File: src/rtl/inversor_response_checker_pkg.sv
// rtl/inversor_response_checker_pkg.sv - shared FSM encoding, LFSR taps and default seed
package inversor_response_checker_pkg;

    typedef enum logic [1:0] {
        ST_IDLE   = 2'd0,
        ST_SETTLE = 2'd1,
        ST_CHECK  = 2'd2,
        ST_DONE   = 2'd3
    } state_e;

    // x^8+x^6+x^5+x^4+1 as a left-shifting Fibonacci register
    localparam logic [7:0] LFSR_TAP_MASK = 8'hB8;
    localparam logic [7:0] DEFAULT_SEED  = 8'hA5;

    function automatic logic lfsr_feedback(input logic [7:0] q);
        return ^(q & LFSR_TAP_MASK);
    endfunction

endpackage

File: src/rtl/lfsr_8bit.sv
// rtl/lfsr_8bit.sv - 8-bit Fibonacci LFSR with synchronous load and advance
module lfsr_8bit
    import inversor_response_checker_pkg::*;
#(
    parameter logic [7:0] SEED = DEFAULT_SEED
) (
    input  logic       clk,
    input  logic       reset_L,
    input  logic       load,
    input  logic [7:0] seed,
    input  logic       advance,
    output logic [7:0] q
);

    logic [7:0] q_q;

    always_ff @(posedge clk or negedge reset_L) begin
        if (!reset_L) begin
            q_q <= SEED;
        end else if (load) begin
            q_q <= seed;
        end else if (advance) begin
            q_q <= {q_q[6:0], lfsr_feedback(q_q)};
        end
    end

    assign q = q_q;

endmodule

File: config.mk
export PLATFORM = ihp-sg13g2
export DESIGN_NAME = lfsr_8bit
export DESIGN_NICKNAME = d
export VERILOG_FILES = /design/src/rtl/inversor_response_checker_pkg.sv /design/src/rtl/lfsr_8bit.sv
export SDC_FILE = /design/constraint.sdc
export NUM_CORES = 1
export LEC_CHECK = 0
export ABC_AREA = 1
export BUFFER_PORTS_ARGS = -buffer_cell sg13g2_buf_2
export CAP_MARGIN = 20
export CORE_AREA = 18 18 81 84
export CTS_CLUSTER_SIZE = 4
export DETAILED_ROUTE_END_ITERATION = 7
export DIE_AREA = 0 0 99 102
export PLACE_DENSITY_LB_ADDON = 0.2
export SLEW_MARGIN = 15
export SYNTH_ARGS = -nofsm -noshare
export SYNTH_HDL_FRONTEND = slang
export SYNTH_SLANG_ARGS = --single-unit
File: constraint.sdc
create_clock -name clk -period 0.8 [get_ports clk]
set_input_delay 0.08 -clock clk [delete_from_list [all_inputs] [get_ports clk]]
set_output_delay 0.08 -clock clk [all_outputs]
set_load 0.01 [all_outputs]
==> results of run 1 <==
-- Yosys cell counts --
| master | instances | area [sq um] |
|---|---|---|
| nor2_1 | 1 | 7.26 |
| nand2_2 | 1 | 10.9 |
| a21oi_2 | 1 | 14.5 |
| nand3_1 | 5 | 45.4 |
| xnor2_1 | 2 | 29.0 |
| dfrbpq_1 | 8 | 392 |
| buf_16 | 1 | 45.4 |
| xor2_1 | 2 | 29.0 |
| nand3b_1 | 1 | 12.7 |
| nand2_1 | 11 | 79.8 |
| a21oi_1 | 1 | 9.07 |
| inv_1 | 8 | 43.5 |
| a22oi_1 | 4 | 43.4 |
| inv_2 | 1 | 7.26 |
| o21ai_1 | 4 | 36.3 |
| nor2_2 | 1 | 10.9 |
-- cell families (layout without fill, tap and decap cells) --
logic type	count (synthesis)	in the layout	synth area share [%]
and+or+nand+nor	20	20	20.4
xor gates and xnor gates	4	4	7.11
DFF	8	8	48.0
AOI/OAI and AO/OA	10	10	12.7
buffers and inverters	10	34	11.8
-- metrics by stage --
step	setup WS [ns]	utilization (%)
after detailed placement	0.135	24.1
after CTS	0.107	24.8
after floorplan	0.169	-
final	0.123	24.8
after global routing	0.0649	24.8
after global placement	0.133	24.1
-- routing by layer --
metal	GRT usage, %	wire (um)	up-vias
Metal5	0	0	-
Metal4	0	13	0
Metal3	5.02	948	2
Metal2	6.16	834	177
Metal1	-	-	225
-- power by group through the flow --
stage,Combinational (mW),Clock (mW),Sequential [mW]
global placement,0.163,0,0.621
CTS,0.163,0.160,0.615
finish,0.159,0.153,0.615
floorplan,0.0889,0,0.620
detailed placement,0.162,0,0.622
global route,0.180,0.177,0.619
-- how the worst max path moves through the flow --
stage	to	slack, ns	cells after the start
CTS	q[0]$_DFFE_PN1P_	0.11	5
detailed placement	q[0]$_DFFE_PN1P_	0.14	5
finish	q[0]$_DFFE_PN1P_	0.12	5
global route	q[0]$_DFFE_PN1P_	0.06	5
global placement	q[0]$_DFFE_PN1P_	0.13	5
floorplan	q[0]$_DFFE_PN1P_	0.17	5
-- cell usage in the layout, fill, tap and decap left out, types with 2 or more instances in the layout --
cell type,count
a22oi_1,4
dfrbpq_1,8
xor2_1,2
nand3_1,5
nand2_1,11
buf_1,3
o21ai_1,4
buf_2,22
xnor2_1,2
inv_1,8
-- cell type report --
cell class	instances	area, sq um
fillers	299	3020
flip-flops and latches	8	392
multi-input cells	34	328
repair buffers	22	194
inverters	9	50.8
clock buffers	3	27.2
-- worst max-delay path, cell delays in order (launching register included) --
cell,delay [ns]
dfrbpq_1,0.23
xor2_1,0.12
nand2_1,0.04
nand3_1,0.09
nand2_2,0.04
nand2_1,0.05
==> flow_metrics.tcl, run 1 <==
set metrics [dict create \
    status "finished, final reports clean" \
    h_tree_level_count 1 \
    grt_overflow 0 \
    synthToLayoutAreaGrowth_pct 21.6 \
    floorplan.initialDensity_pct 20.4 \
    seq_power_share_pct 66.4 \
    clock_path_buffers 2 \
    max_slew.worst_pin.slew_ns 0.118 \
    fin_crit_sh_pct 84.7 \
    power_leakage_nw 190 \
    critical_path_required_ns 0.84 \
    p_total_uw 926 \
    detailed_place_hpwl_mm 1.50 \
    critical_r2r_capture "q[0]$_DFFE_PN1P_" \
    internal_power_consumption_uw 739 \
    cellPowerDensity_nw_per_um2 933 \
    vias_per_cell 5.32 \
    tritoncts_num_sinks 8 \
    drv_fanout 0 \
    synth-seq-area-share_pct 48.0 \
    postRouteWirelength_mm 1.80 \
    finalSetupViolCount 0 \
    remaining_drc_errors 0 \
    final_design_area_no_fill_sq_um 992 \
    postSynthNetCount 64 \
    report.final.slew_viol_count 0 \
    placement.io_buffers 19 \
    power_frac_comb_pct 17.1 \
    dieHeight_um 102 \
    fin_worst_skew_ns 0.000641 \
    row_count 17 \
    cts_made_buffers 3 \
    dpl-instance-area_sq_um 965 \
    die_x_um 99 \
    largest_register_ff_count 8 \
    cts.reportedPaths.clkPinSlew_ns 0.04 \
    critical_path_peak_fanout 5 \
    postCtsSetupRepairBufs 0 \
    postSynthRegisterBits 8 \
    endpoint_kind "flip-flop" \
    place_congestion 0.501 \
    worstHoldStart "seed[6]" \
    power_switching_uw 187 \
    grt_first_pass_wirelength_mm 2.84 \
    fmax_ghz 1.48 \
    core_region_area_sq_um 4010 \
    hold_viol_final 0 \
    dr_total_vias 404 \
    post_route_cells_drive_above_1_share_pct 34.2 \
    ys.warnings.count 1 \
    worst_skew_late_latency_ns 0.15 \
    max_cap_viol_count 0 \
    r2r.worst_path.cells 5 \
    hold_end "q[6]$_DFFE_PN0P_" \
    r2r-start "q[3]$_DFFE_PN0P_" \
    floorplan.tapcells 0 \
    worst_hold_path_type "primary input to flip-flop" \
    number_of_gates_resized_after_cts 0 \
    r2r_setup_slack_ns 0.12 \
    swShare_pct 20.2 \
    finalHoldWorstSlack_ns 0.122 \
    netlist-cell-type-count 16 \
    number_of_antenna_violations_at_the_first_check_in_global_routing 0 \
    first_global_vias 446 \
    synth_instances 52 \
    max-slew-margin-rel_pct 95.3 \
    period_minus_slack_ns 0.677 \
    mapped_cell_area_sq_um 816 \
    fp.dieArea_sq_um 10100 \
    worstSetupStartpoint "q[3]$_DFFE_PN0P_" \
    cts_hold_buf 0 \
    diodes 0 \
    drt_pass1_iterations 4 \
    num_io_pins 20 \
    timing.critical_path.from_type "flip-flop" \
    placed_cells_incl_taps 73 \
    hold_depth 3 \
    clock_root_buffer "buf_2" \
    rsz_0062_raised_after_global_routing "false" \
    final_cell_count_without_fillers 76 \
    timing.setup.tns_ns 0 \
    worst_ep_arrival_time_ns 0.71 \
    grt_start_max_net_pins 9 \
    critical_path_class "flip-flop to flip-flop" \
    cts_tree "built" \
    drt_iter0_markers 34 \
    combined_global_route_utilization_of_all_metal_layers_pct 2.77 \
    final_nets 90 \
    clock_power_share_pct 16.5 \
    wl_per_cell_um 23.6 \
    power.ir.vdd_worst_mv 3.78 \
    drtAntennaViolNets 0 \
    syn_avg_cell_area_sq_um 15.7 \
]
No activity file was read; power rests on OpenSTA's default activity.
==> run 2, diff against run 1 <==
- ABC_AREA: 1 -> 0
==> run 2 against run 1 <==
  * Synthesized cell count down 13%
  * Hold slack got worse by 0.033 ns
  * Sequential share of layout area increased by 0.22 points
  * Largest cell class unchanged
  * Largest power group unchanged
  * Highest routed layer is now Metal3
==> flow_metrics.tcl, run 2 <==
set metrics [dict create \
    status "finished, final reports clean" \
    worstSetupStartpoint "q[3]$_DFFE_PN0P_" \
    clock_power_share_pct 16.9 \
    postCtsSetupRepairBufs 0 \
    floorplan.tapcells 0 \
    post-route-util_pct 24.6 \
    hold_viol_final 0 \
    timing.critical_path.from_type "flip-flop" \
    fp.dieArea_sq_um 10100 \
    row_count 17 \
    max-slew-margin-rel_pct 95.4 \
    drt_iter0_markers 9 \
    synth_area_leaders "dfrbpq_1 48%, mux2_1 13%, o21ai_1 8.8%, buf_16 5.5%, nand2b_1 4.4%" \
    fin_crit_sh_pct 86.6 \
    finalHoldWorstSlack_ns 0.0890 \
    power_switching_uw 184 \
    r2r-start "q[3]$_DFFE_PN0P_" \
    max_slew.worst_pin.slew_ns 0.116 \
    floorplan.initialDensity_pct 20.5 \
    dr_total_vias 347 \
    endpoint_kind "flip-flop" \
    internal_power_consumption_uw 756 \
    hold_depth 3 \
    fin_worst_skew_ns 0.00514 \
    worst_skew_late_latency_ns 0.15 \
    muxShareOfSynthArea_pct 13.3 \
    critical_path_required_ns 0.82 \
    detailed_place_hpwl_mm 1.37 \
    worst_hold_path_type "primary input to flip-flop" \
    combined_global_route_utilization_of_all_metal_layers_pct 2.54 \
    gr-max-usage-layer "Metal2" \
    synth_simple_gate_area_share_pct 10.2 \
    power_leakage_nw 191 \
    diodes 0 \
    critical_path_class "flip-flop to flip-flop" \
    postSynth.topFlopCell "dfrbpq_1" \
    postSynthRegisterBits 8 \
    syn_avg_cell_area_sq_um 18.2 \
    most_frequent_standard_cell_in_the_layout_excluding_fill_and_tap_cells "buf_2" \
    vias_per_cell 5.10 \
    cts.reportedPaths.clkPinSlew_ns 0.05 \
    synth_compound_area_share_pct 11.3 \
    grtUsagemetal4_pct 0 \
    combinational_family_with_the_most_area_after_synthesis "multiplexers" \
    h_tree_level_count 1 \
    drt_pass1_iterations 3 \
    synthToLayoutAreaGrowth_pct 20.4 \
    cts_hold_buf 0 \
    first_global_vias 403 \
    setup_ws_ns 0.107 \
    grt_first_pass_wirelength_mm 2.67 \
    r2r.worst_path.cells 3 \
    worst_ep_arrival_time_ns 0.71 \
    clock_path_buffers 2 \
    final.fill_count 295 \
    ys.warnings.count 1 \
    core_region_area_sq_um 4010 \
    cts_made_buffers 3 \
    worstHoldStart "seed[4]" \
    remaining_drc_errors 0 \
    max_cap_viol_count 0 \
    cellPowerDensity_nw_per_um2 953 \
    number_of_antenna_violations_at_the_first_check_in_global_routing 0 \
    global_route.usage.metal3_pct 4.12 \
    finalSetupViolCount 0 \
    fmax_ghz 1.44 \
    synth-seq-area-share_pct 47.8 \
    postSynthNetCount 57 \
    cts_tree "built" \
    synth-xor-area-share_pct 5.31 \
    rsz_0062_raised_after_global_routing "false" \
    power.ir.vdd_worst_mv 2.24 \
    mapped_cell_area_sq_um 820 \
    postRouteWirelength_mm 1.63 \
    dieHeight_um 102 \
    report.final.slew_viol_count 0 \
    mostFrequentLayoutCells "22 x buf_2, 8 x o21ai_1, 8 x dfrbpq_1, 6 x mux2_1, 5 x inv_1" \
    synth_top_area_cell "dfrbpq_1" \
    dpl_worst_slack_ns 0.132 \
    globalRoutemetal2Util_pct 6.25 \
    netlist-cell-type-count 15 \
    grt_start_max_net_pins 9 \
    grt_overflow 0 \
    synth_instances 45 \
    drv_fanout 0 \
    ys_top_cells_by_count "8 x dfrbpq_1, 8 x o21ai_1, 6 x mux2_1, 5 x inv_1" \
    clock_root_buffer "buf_2" \
    placement.io_buffers 19 \
    fraction_of_synthesized_cell_area_taken_by_the_top_area_cell_type_pct 47.8 \
    post_route_cells_drive_above_1_share_pct 33.8 \
    drtAntennaViolNets 0 \
    num_io_pins 20 \
    number_of_gates_resized_after_cts 0 \
    seq_power_share_pct 64.6 \
    timing.setup.tns_ns 0 \
    tritoncts_num_sinks 8 \
    largest_register_ff_count 8 \
    wl_per_cell_um 24.0 \
    period_minus_slack_ns 0.693 \
    power_frac_comb_pct 18.5 \
    die_x_um 99 \
    swShare_pct 19.6 \
    final_nets 82 \
    critical_path_peak_fanout 4 \
    place_congestion 0.454 \
]
[run 2: cell count changes after synthesis, moves of 3 or more]
cell	previous run	this run
nand2b_1	0	4
a22oi_1	4	1
inv_1	8	5
mux2_1	0	6
nand2_1	11	4
o21ai_1	4	8
nand3_1	5	0
[run 2: per-layer routing]
metal,vias to the layer above,wire (um)
Metal1,199,-
Metal2,148,856
Metal3,0,774
Metal4,0,0
Metal5,-,0
[run 2: logic make-up (layout without fill, tap and decap cells)]
family | after synthesis | in the layout
buf+inv | 8 | 31
simple gates | 10 | 10
flops | 8 | 8
compound gates | 10 | 10
xor+xnor | 3 | 3
mux | 6 | 6
[run 2: critical path, stage by stage, from the launching register on]
cell,delay (ns)
dfrbpq_1,0.21
xnor2_1,0.12
xnor2_1,0.11
o21ai_1,0.11
[run 2: worst paths after layout]
path | end | slack (ns)
setup / recovery | q[0]$_DFFE_PN1P_ | 0.11
hold / removal | q[4]$_DFFE_PN0P_ | 0.09
setup reg to reg | q[0]$_DFFE_PN1P_ | 0.11
hold reg to reg | q[2]$_DFFE_PN1P_ | 0.37
max in group asynchronous | q[1]$_DFFE_PN0P_ | 0.59
min in group asynchronous | q[6]$_DFFE_PN0P_ | 0.18
[run 2: power by group through the flow]
stage | sequential, mW | combinational, mW | clock, mW
CTS | 0.609 | 0.179 | 0.162
floorplan | 0.615 | 0.107 | 0
detailed placement | 0.615 | 0.178 | 0
global placement | 0.616 | 0.178 | 0
global route | 0.613 | 0.198 | 0.178
finish | 0.608 | 0.174 | 0.159
[run 2: area by class of cell]
cell class,count,area (sq um),area share (%)
inverters,6,45.4,4.60
multi-input cells,29,328,33.3
clock buffers,3,27.2,2.76
repair buffers,22,194,19.7
flip-flops and latches,8,392,39.7
[run 2: metrics by stage]
step	power (mW)	std cells	instance area [sq um]
6_report	0.940	68	987
5_1_grt	0.989	68	987
4_1_cts	0.950	68	987
3_5_place_dp	0.793	65	960
3_3_place_gp	0.794	65	960
2_1_floorplan	0.722	45	820
==> run 3, diff against run 2 <==
- MAX_ROUTING_LAYER: default -> Metal4
- REMOVE_ABC_BUFFERS: default -> 1
- SLEW_MARGIN: 15 -> 20
==> run 3 against run 2 <==
  * Sequential power barely moved
  * Final cell count stayed put
  * Critical path type unchanged
  * Die area unchanged
  * Count of clock-buffer cells in the layout unchanged
  * Non-clock buffer count did not move
==> flow_metrics.tcl, run 3 (synthesis results as in run 2) <==
set metrics [dict create \
    fp.dieArea_sq_um 10100 \
    critical-path-max-stage-delay_ns 0.22 \
    remaining_drc_errors 0 \
    power_frac_comb_pct 18.4 \
    finalSetupViolCount 0 \
    clock_root_buffer "buf_2" \
    worst_skew_late_latency_ns 0.16 \
    floorplan.tapcells 0 \
    most_frequent_standard_cell_in_the_layout_excluding_fill_and_tap_cells "buf_2" \
    dpl_worst_slack_ns 0.169 \
    worst_ep_arrival_time_ns 0.68 \
    cts.reportedPaths.clkPinSlew_ns 0.05 \
    placement.io_buffers 19 \
    internal_power_consumption_uw 756 \
    vias_per_cell 5.16 \
    fin_worst_skew_ns 0.00419 \
    endpoint_kind "flip-flop" \
    max-slew-margin-rel_pct 94.8 \
    num_io_pins 20 \
    place_congestion 0.652 \
    final_design_area_no_fill_sq_um 989 \
    dr_total_vias 351 \
    drv_fanout 0 \
    synthToLayoutAreaGrowth_pct 20.6 \
    r2r_setup_slack_ns 0.16 \
    number_of_gates_resized_after_cts 0 \
    swShare_pct 20.1 \
    first_global_vias 399 \
    diodes 0 \
    fmax_ghz 1.57 \
    report.final.slew_viol_count 0 \
    dpl-instance-area_sq_um 962 \
    h_tree_level_count 1 \
    die_x_um 99 \
    cts_made_buffers 3 \
    mostFrequentLayoutCells "23 x buf_2, 8 x o21ai_1, 8 x dfrbpq_1, 6 x mux2_1, 5 x inv_1" \
    timing.setup.tns_ns 0 \
    postRouteWirelength_mm 1.63 \
    power.ir.vdd_worst_mv 4.00 \
    timing.critical_path.from_type "flip-flop" \
    drt_iter0_markers 17 \
    combined_global_route_utilization_of_all_metal_layers_pct 3.46 \
    clock_path_buffers 2 \
    largest_register_ff_count 8 \
    cts_tree "built" \
    finalHoldWorstSlack_ns 0.0854 \
    critical_path_required_ns 0.84 \
    grt_start_max_net_pins 9 \
    tritoncts_num_sinks 8 \
    placed_cells_incl_taps 65 \
    post_route_cells_drive_above_1_share_pct 35.3 \
    cellPowerDensity_nw_per_um2 957 \
    dieHeight_um 102 \
    seq_power_share_pct 64.1 \
    floorplan.initialDensity_pct 20.5 \
    final_nets 82 \
    critical_path.slowest_cell "dfrbpq_1" \
    power_switching_uw 190 \
    critical_path_class "flip-flop to flip-flop" \
    max_cap_viol_count 0 \
    row_count 17 \
    grt_first_pass_wirelength_mm 2.57 \
    core_region_area_sq_um 4010 \
    final_cell_count_without_fillers 68 \
    critical_path.cell_chain "xor2_1 > xnor2_1 > o21ai_1" \
    detailed_place_hpwl_mm 1.34 \
    grt_overflow 0 \
    cts_hold_buf 0 \
    critical_path_peak_fanout 3 \
    fin_crit_sh_pct 79.8 \
    number_of_antenna_violations_at_the_first_check_in_global_routing 0 \
    period_minus_slack_ns 0.638 \
    postCtsSetupRepairBufs 0 \
    clock_power_share_pct 17.5 \
    hold_viol_final 0 \
    worst_hold_path_type "primary input to flip-flop" \
    status "finished, final reports clean" \
    rsz_0062_raised_after_global_routing "false" \
    power_leakage_nw 191 \
    setup_ws_ns 0.162 \
    drtAntennaViolNets 0 \
    drt_pass1_iterations 2 \
    wl_per_cell_um 23.9 \
    max_slew.worst_pin.slew_ns 0.130 \
]
run 3: changes by cell type in the layout (fill, tap and decap cells not counted):
cell,before,now
buf_1,3,2
buf_2,22,23
run 3: power groups by stage:
stage | combinational (mW) | sequential, mW | clock, mW
floorplan | 0.0891 | 0.615 | 0
global placement | 0.178 | 0.614 | 0
detailed placement | 0.178 | 0.614 | 0
CTS | 0.179 | 0.607 | 0.171
global route | 0.195 | 0.611 | 0.191
finish | 0.174 | 0.607 | 0.166
run 3: cell type report:
type	count	area, sq um
Fill cell	296	3020
Inverter	6	45.4
Sequential cell	8	392
Multi-Input combinational cell	29	328
Clock buffer	3	27.2
Timing Repair Buffer	22	196
run 3: routing by layer:
layer / GRT usage (%) / up-vias / routed length, um
Metal5: - / - / 0
Metal2: 6.21 / 149 / 858
Metal4: 0 / 0 / 4
Metal3: 4.01 / 2 / 765
Metal1: - / 200 / -
run 3: path summary, 6_finish.rpt:
kind                                  startpoint               end  cells after the start
worst max-delay path            q[7]$_DFFE_PN1P_  q[0]$_DFFE_PN1P_                      3
worst min-delay path                     seed[4]  q[4]$_DFFE_PN0P_                      3
worst max register to register  q[7]$_DFFE_PN1P_  q[0]$_DFFE_PN1P_                      3
worst min register to register  q[2]$_DFFE_PN1P_  q[2]$_DFFE_PN1P_                      2
max in group asynchronous                reset_L  q[1]$_DFFE_PN0P_                      1
min in group asynchronous                reset_L  q[5]$_DFFE_PN1P_                      1
run 3: worst max-delay path: cells and delay by family (launching register included):
kind	cells	cell delay [ns]
AO/OA/AOI/OAI	1	0.07
XOR/XNOR	2	0.23
flip-flops	1	0.22
run 3: per-stage QoR:
stage               util [%]  power, mW
floorplan                  -      0.704
global placement        24.0      0.792
detailed placement      24.0      0.792
CTS                     24.7      0.956
global route            24.7      0.996
finish                  24.7      0.946
